File: src/rtl/tdm_demux_rx.sv
// Receive side of the 4-channel nibble link: frame-locks on in_sof, demultiplexes
// the four TDM slots onto registered W/X/Y/Z outputs and counts framing errors.
module tdm_demux_rx #(
    parameter int unsigned DATA_W  = 4,
    parameter int unsigned TIMEOUT = 15
) (
    input  logic              clk,
    input  logic              rst_n,
    input  logic              enable,
    input  logic              in_valid,
    input  logic              in_sof,
    input  logic [DATA_W-1:0] in_data,
    output logic [DATA_W-1:0] W,
    output logic [DATA_W-1:0] X,
    output logic [DATA_W-1:0] Y,
    output logic [DATA_W-1:0] Z,
    output logic [3:0]        upd,
    output logic              frame_done,
    output logic              locked,
    output logic              frame_err,
    output logic [7:0]        err_count
);

    typedef enum logic {HUNT, RECV} state_t;

    localparam logic [7:0] IDLE_LAST = 8'(TIMEOUT - 1);

    state_t            state, state_n;
    logic [1:0]        slot, slot_n;
    logic [7:0]        idle, idle_n;
    logic [DATA_W-1:0] w_n, x_n, y_n, z_n;
    logic [3:0]        upd_n;
    logic              fd_n;
    logic              err;
    logic [7:0]        err_count_n;

    always_comb begin
        state_n = state;
        slot_n  = slot;
        idle_n  = idle;
        w_n     = W;
        x_n     = X;
        y_n     = Y;
        z_n     = Z;
        upd_n   = '0;
        fd_n    = 1'b0;
        err     = 1'b0;

        if (!enable) begin
            state_n = HUNT;
            slot_n  = '0;
            idle_n  = '0;
        end else begin
            unique case (state)
                HUNT: begin
                    if (in_valid && in_sof) begin
                        w_n     = in_data;
                        upd_n   = 4'b0001;
                        slot_n  = 2'd1;
                        idle_n  = '0;
                        state_n = RECV;
                    end
                end
                RECV: begin
                    if (in_valid) begin
                        idle_n = '0;
                        if (in_sof) begin
                            // A marker off slot 0 resyncs: this beat becomes slot 0.
                            err    = (slot != 2'd0);
                            w_n    = in_data;
                            upd_n  = 4'b0001;
                            slot_n = 2'd1;
                        end else if (slot == 2'd0) begin
                            err     = 1'b1;
                            state_n = HUNT;
                        end else begin
                            unique case (slot)
                                2'd1:    x_n = in_data;
                                2'd2:    y_n = in_data;
                                default: z_n = in_data;
                            endcase
                            upd_n[slot] = 1'b1;
                            fd_n        = (slot == 2'd3);
                            slot_n      = slot + 2'd1;
                        end
                    end else if (slot != 2'd0) begin
                        if (idle == IDLE_LAST) begin
                            err     = 1'b1;
                            state_n = HUNT;
                            slot_n  = '0;
                            idle_n  = '0;
                        end else begin
                            idle_n = idle + 8'd1;
                        end
                    end
                end
                default: state_n = HUNT;
            endcase
        end

        err_count_n = err_count;
        if (err && err_count != 8'hFF)
            err_count_n = err_count + 8'd1;
    end

    always_ff @(posedge clk or negedge rst_n) begin
        if (!rst_n) begin
            state      <= HUNT;
            slot       <= '0;
            idle       <= '0;
            W          <= '0;
            X          <= '0;
            Y          <= '0;
            Z          <= '0;
            upd        <= '0;
            frame_done <= 1'b0;
            frame_err  <= 1'b0;
            err_count  <= '0;
        end else begin
            state      <= state_n;
            slot       <= slot_n;
            idle       <= idle_n;
            W          <= w_n;
            X          <= x_n;
            Y          <= y_n;
            Z          <= z_n;
            upd        <= upd_n;
            frame_done <= fd_n;
            frame_err  <= err;
            err_count  <= err_count_n;
        end
    end

    assign locked = (state == RECV);

endmodule
File: config.mk
export PLATFORM = ihp-sg13g2
export DESIGN_NAME = tdm_demux_rx
export DESIGN_NICKNAME = d
export VERILOG_FILES = /design/src/rtl/tdm_demux_rx.sv
export SDC_FILE = /design/constraint.sdc
export NUM_CORES = 1
export LEC_CHECK = 0
export CORE_MARGIN = 25
export CORE_UTILIZATION = 36
export CTS_CLUSTER_SIZE = 8
export DETAILED_ROUTE_END_ITERATION = 16
export DONT_BUFFER_PORTS = 1
export PLACE_DENSITY = 0.56
export SLEW_MARGIN = 20
export SYNTH_ARGS = -nofsm -noshare
export SYNTH_HDL_FRONTEND = slang
export SYNTH_SLANG_ARGS = --single-unit
File: constraint.sdc
create_clock -name clk -period 1.1 [get_ports clk]
set_input_delay 0.11 -clock clk [delete_from_list [all_inputs] [get_ports clk]]
set_output_delay 0.11 -clock clk [all_outputs]
set_load 0.01 [all_outputs]
==> metrics, run 1 <==
post-route ant nets 0; critical-path maximum fanout 8; Starting Density 0.381; setup slack at placement -0.0486 ns; GRT overflow 0; max-cap viol count 0; Post-Syn Area 3290 um^2; TritonCTS clock tree done; Synth Flop Type dfrbpq_1; first-pass GRT wire length 9300 um; main area contributors after synthesis dfrbpq_1, mux2_1, xor2_1, nand3_1, nor2_1; Multi-input gate area 1230 um^2; # diodes 0; worst path required time 1.21 ns; Slew Viols, Final 0; Synth Area per Inst 21.1 um^2; Critical path origin idle[1]; Die Ht 146 um; Reg clk slew, reported paths 0.04 ns; arrival time at the worst endpoint 1.20 ns; fraction of layout instances using a drive strength above 1 0.148; Tcrit/Tclk final 0.984; CTS root buf buf_4; Synth cell types 33; post-synth top area share 0.596; synth-to-layout area growth 18.6%; Nets 220; Fin. Hold Viols 0; VDD IR max 3.61 mV; CTS Buf Count 9; unrepaired setup endpoints after global routing yes; vias per cell 6.15; Final setup viols 0; critical path class register to register; Slew headroom 0.865; Slew @ Worst Pin 0.338 ns; max frequency 924 MHz; Worst R2R Start idle[1]; Metal4 routed WL 183 um; vias in the first global route 1,267; total nets after synthesis 165; Hold WC Path Type primary input to register; crit path time final 1.08 ns; #FFs+latches synth 40; wl on Metal2 3380 um; pwr dens 778 nW/um^2; I/O Buffers 0; # Taps 0; Lkg Pwr 318 nW; cell area after layout 3900 um^2; CP startpoint kind register; largest net degree at the start of global routing 11; pins over their fanout limit 0; Hold Crit Start enable; CTS Sinks 40; Placer Congestion 0.532; Clock Tree Buf Depth 2; die width 146 um; status complete, no violations; Seq/Total Area, Yosys 0.596; Placed Area 3370 um^2; YS warnings 1; I/O pin cnt 40; initial antenna violation count 0; crit path capture type register; total number of vias 1,285; GRT Total Usage 0.0420; register area 1960 um^2; DRC violations left 0; Die Area 21,200 um^2; final setup margin 0.0176 ns; drt total wl 6390 um; DR pass1 iterations 4; Clk Latency, worst-skew pair 0.23 ns; FP Rows 24; Synth area leader dfrbpq_1; HPWL after DPL 4400 um; fillers 494; core area 8620 um^2; H-tree depth 3; Routed wire per std cell 30.6 um; Metal3 WL post-DR 2820 um; Syn Inst Count 156; Iter 0 DRT Violations 70; Setup Skew 0.00482 ns
==> state kept, by name, indices dropped and copies added (netlist names) <==
| register | count |
|---|---|
| Y | 4 |
| slot | 2 |
| frame_err | 1 |
| X | 4 |
| Z | 4 |
| locked | 1 |
| upd | 3 |
| frame_done | 1 |
| err_count | 8 |
| W | 4 |
| idle | 8 |
==> cell usage in the layout, fill, tap and decap left out, drive strengths merged, types with 3 or more instances in the layout <==
| master | n |
|---|---|
| a21oi | 4 |
| nand3 | 9 |
| dlygate4sd3 | 16 |
| nand2 | 8 |
| mux2 | 19 |
| nor3 | 3 |
| nor2 | 16 |
| dfrbpq | 40 |
| buf | 43 |
| o21ai | 7 |
| xor2 | 10 |
| and2 | 3 |
| nand4 | 4 |
| inv | 9 |
| nand2b | 4 |
==> cell type report <==
type,count,area share
timing repair buffer,50,0.135
sequential,40,0.503
inverter,9,0.0126
clock buffer,9,0.0335
multi-input combinational,101,0.315
==> worst max-delay path, cell delays in order, from the launching register on <==
cell	delay, ns
dfrbpq_1	0.19
nand3_1	0.14
nor4_2	0.20
a22oi_1	0.09
buf_4	0.12
nor2_2	0.07
mux2_1	0.16
==> synth_stat cells, types with 2 or more instances <==
| library cell | number |
|---|---|
| nand2_1 | 7 |
| a22oi_1 | 2 |
| xor2_1 | 10 |
| or2_1 | 2 |
| nor3_2 | 2 |
| and2_1 | 3 |
| mux2_1 | 18 |
| inv_1 | 9 |
| buf_1 | 3 |
| xnor2_1 | 2 |
| a21o_1 | 2 |
| a21oi_1 | 3 |
| nor2_2 | 5 |
| nand4_1 | 4 |
| nor2_1 | 11 |
| nand3_1 | 9 |
| dfrbpq_1 | 40 |
| nand2b_1 | 3 |
| o21ai_1 | 7 |
==> final timing paths <==
path,to,slack [ns],depth (start not counted)
min in group asynchronous,idle[1],0.37,1
max in group asynchronous,X[3],0.38,2
max,err_count[3],0.02,6
min reg2reg,idle[7],0.34,2
min,slot[0],0.02,2
max reg2reg,err_count[3],0.02,6
==> where the power goes <==
group / switching, mW / internal [mW]
Clock: 0.307 / 0.299
Sequential: 0.0602 / 2.11
Combinational: 0.138 / 0.119
Total: 0.505 / 2.53
==> routing by layer <==
metal | up-vias | global-route usage | part of all wire
Metal1 | 672 | - | -
Metal2 | 587 | 0.104 | 0.53
Metal3 | 26 | 0.0660 | 0.44
Metal4 | 0 | 0.00256 | 0.029
Metal5 | - | 0 | 0
==> through the flow <==
stage	utilization	hold WS [ns]	cells	setup TNS, ns	total power, mW
floorplan	-	0.197	156	0	2.31
global placement	0.391	0.208	170	-0.0243	2.38
detailed placement	0.391	0.222	170	-0.125	2.39
CTS	0.432	0.000193	195	0	3.04
global route	0.452	0.00570	209	-0.395	3.15
finish	0.452	0.0198	209	0	3.03
==> kinds of logic after synthesis <==
| group | Yosys count | synth area share |
|---|---|---|
| muxes | 19 | 0.105 |
| DFF | 40 | 0.596 |
| xor gates and xnor gates | 12 | 0.0530 |
| and+or+nand+nor | 55 | 0.163 |
| AOI/OAI and AO/OA | 15 | 0.0463 |
| buffers and inverters | 15 | 0.0359 |
==> what timing repair did <==
item / CTS / global route
gates resized for setup: 1 / 7
pin swaps: 2 / 10
setup buffers: 4 / 10
endpoints found under the setup margin: 7 / 28
hold endpoints to repair: 8 / 9
hold buffers: 12 / 4
(Power assumes the default switching activity.)
==> run 2: changes to the inputs <==
Settings changed: RECOVER_POWER from default to 25, REMOVE_ABC_BUFFERS from default to 1.
Clock period 1.1 ns to 1 ns, I/O delays scaled along.
==> run 2 against run 1 <==
  * The run now ends with setup timing unresolved
  * Sequential cell count did not move
  * Global-route usage is 0.089 points lower
  * Core utilization is 0.50 points higher
  * First-iteration DRC count shrank 19%
  * Total power rose by 10%
  * Count of clock-buffer cells in the layout did not move
  * Clock power up 11%
  * Design area grew 1.1%
  * Critical path depth unchanged
  * Non-clock buffer count grew 7
  * Critical endpoint is now err_count[6]
==> metrics, run 2 (synthesized netlist as in run 1, its figures left out) <==
drt total wl 6440 um; I/O Buffers 0; reg2reg path depth 6; Die Area 21,200 um^2; core area 8620 um^2; Iter 0 DRT Violations 57; Slew @ Worst Pin 0.306 ns; synth-to-layout area growth 19.9%; Nets 227; VDD IR max 4.46 mV; Worst Hold Path Cells 2; Clk Latency, worst-skew pair 0.23 ns; CP startpoint kind register; vias per cell 6.11; setup slack at placement -0.0488 ns; Lkg Pwr 314 nW; failing checks setup timing; max frequency 938 MHz; CTS Buf Count 9; final setup margin -0.0665 ns; Slew headroom 0.878; Routed wire per std cell 29.8 um; Hold WC Path Type primary input to register; Setup Skew 0.00436 ns; FP Rows 24; crit path capture type register; worst path required time 1.11 ns; Starting Density 0.381; Top Registers err_count: 8 flops, idle: 8 flops; critical path class register to register; Clock Tree Buf Depth 2; largest net degree at the start of global routing 25; TritonCTS clock tree done; # Taps 0; DR pass1 iterations 4; first-pass GRT wire length 9380 um; pins over their fanout limit 0; status complete, but fails checks; Final setup viols 10; Die Ht 146 um; commonest non-fill, non-tap cells in the layout dfrbpq_1, buf_1, mux2_1; I/O pin cnt 40; CTS Sinks 40; total number of vias 1,319; commonest non-fill, non-tap cell in the layout dfrbpq_1; Placer Congestion 0.522; Slew Viols, Final 0; Reg clk slew, reported paths 0.04 ns; HPWL after DPL 4410 um; GRT Total Usage 0.0411; fillers 497; DRC violations left 0; cell area after layout 3940 um^2; critical-path maximum fanout 8; die width 146 um; Placed Area 3480 um^2; Tcrit/Tclk final 1.07; vias in the first global route 1,318; H-tree depth 3; initial antenna violation count 0; max-cap viol count 0; # diodes 0; Final Util 0.457; fraction of layout instances using a drive strength above 1 0.171; pwr dens 849 nW/um^2; CTS root buf buf_4; crit path time final 1.07 ns; unrepaired setup endpoints after global routing yes; Fin. Hold Viols 0; arrival time at the worst endpoint 1.18 ns; post-route ant nets 0; GRT overflow 0
run 2: cell count changes in the layout (fill, tap and decap cells not counted), moves of 2 or more:
| cell | before | now |
|---|---|---|
| nor2_2 | 7 | 9 |
| buf_1 | 30 | 35 |
| nor2_1 | 9 | 7 |
| buf_8 | 0 | 2 |
| dlygate4sd3_1 | 16 | 12 |
| buf_2 | 2 | 7 |
run 2: layout make-up:
| type | count | area, um^2 | area share |
|---|---|---|---|
| Clock buffer | 9 | 131 | 0.0331 |
| Inverter | 9 | 49.0 | 0.0124 |
| Multi-Input combinational cell | 101 | 1230 | 0.311 |
| Sequential cell | 40 | 1960 | 0.497 |
| Timing Repair Buffer | 57 | 575 | 0.146 |
run 2: power breakdown:
part           switching, mW  total (mW)  internal (mW)
Combinational          0.152       0.284          0.132
Clock                  0.346       0.675          0.329
Sequential            0.0693        2.39           2.32
run 2: final timing paths:
kind | start | end | slack, ns
worst max-delay path | idle[1] | err_count[6] | -0.07
worst min-delay path | enable | idle[4] | 0.03
worst max register to register | idle[1] | err_count[6] | -0.07
worst min register to register | Z[1] | Z[1] | 0.36
max in group asynchronous | rst_n | upd[1] | 0.12
min in group asynchronous | rst_n | frame_done | 0.39
run 2: metrics by stage:
stage	cells	hold WS [ns]	power, mW	setup TNS (ns)
finish	216	0.0339	3.35	-0.281
global placement	181	0.201	2.63	-0.0269
floorplan	150	0.187	2.54	-0.149
CTS	200	0.0000641	3.35	-0.685
detailed placement	181	0.198	2.64	-0.160
global route	216	0.0200	3.48	-1.50
run 2: repair_timing:
item / CTS / global route
pin swaps: 14 / 16
hold endpoints to repair: 38 / 5
hold buffers: 7 / 5
setup buffers: 3 / 6
setup endpoints to repair: 13 / 46
gates resized for setup: 4 / 9
run 2: worst max-delay path, stage by stage, from the launching register on:
cell and delay, ns:
dfrbpq_1 0.19, nand3_1 0.12, nor4_2 0.18, a22oi_1 0.11, buf_4 0.12, nor2_2 0.07
mux2_1 0.16
run 2: metal layers:
metal   wire length, um  GRT usage  part of all wire
Metal2             3420      0.103              0.53
Metal3             2910     0.0659              0.45
Metal4              114          0             0.018
Metal5                0          0                 0
==> run 3: changes to the inputs <==
Settings changed: CTS_BUF_LIST from default to sg13g2_buf_8.
==> run 3 against run 2 <==
  * The run still ends with setup timing unresolved
  * Total power increased by 10%
  * Setup slack better by 0.0080 ns
  * Worst hold slack worse by 0.0093 ns
  * Critical path depth unchanged
  * First-iteration DRC count up 42%
  * Highest routed layer unchanged
==> metrics, run 3 (synthesized netlist as in run 1, its figures left out) <==
first-pass GRT wire length 9090 um; Max stage delay on crit path 0.18 ns; Final Util 0.443; H-tree depth 3; largest net degree at the start of global routing 41; Slew headroom 0.879; Slew Viols, Final 0; Top Registers err_count: 8 flops, idle: 8 flops; unrepaired setup endpoints after global routing yes; # hold bufs at CTS 0; Clock Tree Buf Depth 2; Final setup viols 10; Lkg Pwr 322 nW; drt total wl 6060 um; Slew @ Worst Pin 0.303 ns; max-cap viol count 0; vias in the first global route 1,275; crit path time final 1.06 ns; synth-to-layout area growth 16.2%; # diodes 0; GRT Total Usage 0.0404; critical-path maximum fanout 8; Tcrit/Tclk final 1.06; Die Ht 146 um; max frequency 945 MHz; worst path required time 1.05 ns; CTS Buf Count 9; VDD IR max 5.14 mV; initial antenna violation count 0; fraction of layout instances using a drive strength above 1 0.185; critical path class register to register; crit path capture type register; I/O pin cnt 40; sequential power share 0.651; status complete, but fails checks; pwr dens 963 nW/um^2; pins over their fanout limit 0; Placed Area 3480 um^2; Pwr Total 3.68 mW; die width 146 um; Clk Latency, worst-skew pair 0.17 ns; core area 8620 um^2; CP startpoint kind register; critical path, cell by cell nand3_1 > nor4_2 > a22oi_1 > buf_4 > nor2_2 > mux2_1; HPWL after DPL 4410 um; setup TNS -0.241 ns; Die Area 21,200 um^2; Comb pwr share 0.063; Iter 0 DRT Violations 81; internal power 3.10 mW; Placer Congestion 0.522; Reg clk slew, reported paths 0.03 ns; arrival time at the worst endpoint 1.11 ns; cell area after layout 3820 um^2; DRC violations left 0; slowest CP cell dfrbpq_1; failing checks setup timing; Hold WC Path Type primary input to register; # Taps 0; I/O Buffers 0; Sw Ratio 0.159; TritonCTS clock tree done; Nets 211; Sw Pwr 0.584 mW; DR pass1 iterations 4; total number of vias 1,245; Starting Density 0.381; Fin. Hold Viols 0; GRT overflow 0; fillers 504; commonest non-fill, non-tap cells in the layout dfrbpq_1, buf_1, mux2_1; vias per cell 6.23; CTS Sinks 40; post-route ant nets 0; FP Rows 24; Routed wire per std cell 30.3 um; commonest non-fill, non-tap cell in the layout dfrbpq_1; CTS root buf buf_8; final setup margin -0.0585 ns; Setup Skew 0.00173 ns; Clk pwr share 0.285
[run 3: changes by cell type in the layout (fill, tap and decap cells not counted), sizes merged]
cell,previous run,this run
dlygate4sd3,12,0
buf,54,50
[run 3: power by group through the flow]
stage	sequential, mW	combinational (mW)	clock (mW)
after floorplan	2.43	0.106	0
after global placement	2.42	0.210	0
after detailed placement	2.42	0.217	0
after CTS	2.40	0.225	1.08
after global routing	2.41	0.260	1.15
final	2.40	0.233	1.05
[run 3: final cells by class]
type | count | area (um^2) | area share
Clock buffer | 9 | 212 | 0.0556
Sequential cell | 40 | 1960 | 0.513
Inverter | 9 | 49.0 | 0.0128
Multi-Input combinational cell | 101 | 1230 | 0.322
Timing Repair Buffer | 41 | 368 | 0.0964
[run 3: final timing paths]
check	from	to	slack, ns	cells past startpoint
min in group asynchronous	rst_n	slot[0]	0.03	0
max in group asynchronous	rst_n	idle[5]	0.94	0
setup / recovery	idle[1]	err_count[3]	-0.06	6
hold / removal	enable	locked	0.02	2
setup reg to reg	idle[1]	err_count[3]	-0.06	6
hold reg to reg	Z[3]	Z[3]	0.35	1
[run 3: critical path, delay by kind of cell (launching register included)]
kind	cells	cell delay [ns]
flops	1	0.18
buf+inv	1	0.12
mux	1	0.16
simple gates	3	0.37
compound gates	1	0.11
[run 3: per-layer routing]
layer / GRT usage / wire length [um] / vias up / part of all wire
Metal1: - / - / 655 / -
Metal5: 0 / 0 / - / 0
Metal2: 0.0964 / 3250 / 578 / 0.54
Metal3: 0.0677 / 2760 / 12 / 0.45
Metal4: 0.000427 / 50 / 0 / 0.0082
[run 3: timing repair]
item	in CTS	in global routing
gates cloned	0	0
gates resized for setup	6	7
endpoints found under the hold margin	0	0
pin swaps	13	15
setup endpoints to repair	13	30
setup buffers	3	7
[run 3: per-stage QoR]
stage | setup WS [ns] | instances | hold slack [ns]
after floorplan | -0.0610 | 150 | 0.187
after global placement | -0.0184 | 181 | 0.201
after detailed placement | -0.0488 | 181 | 0.198
after CTS | -0.0524 | 193 | 0.0175
after global routing | -0.110 | 200 | 0.0114
final | -0.0585 | 200 | 0.0246
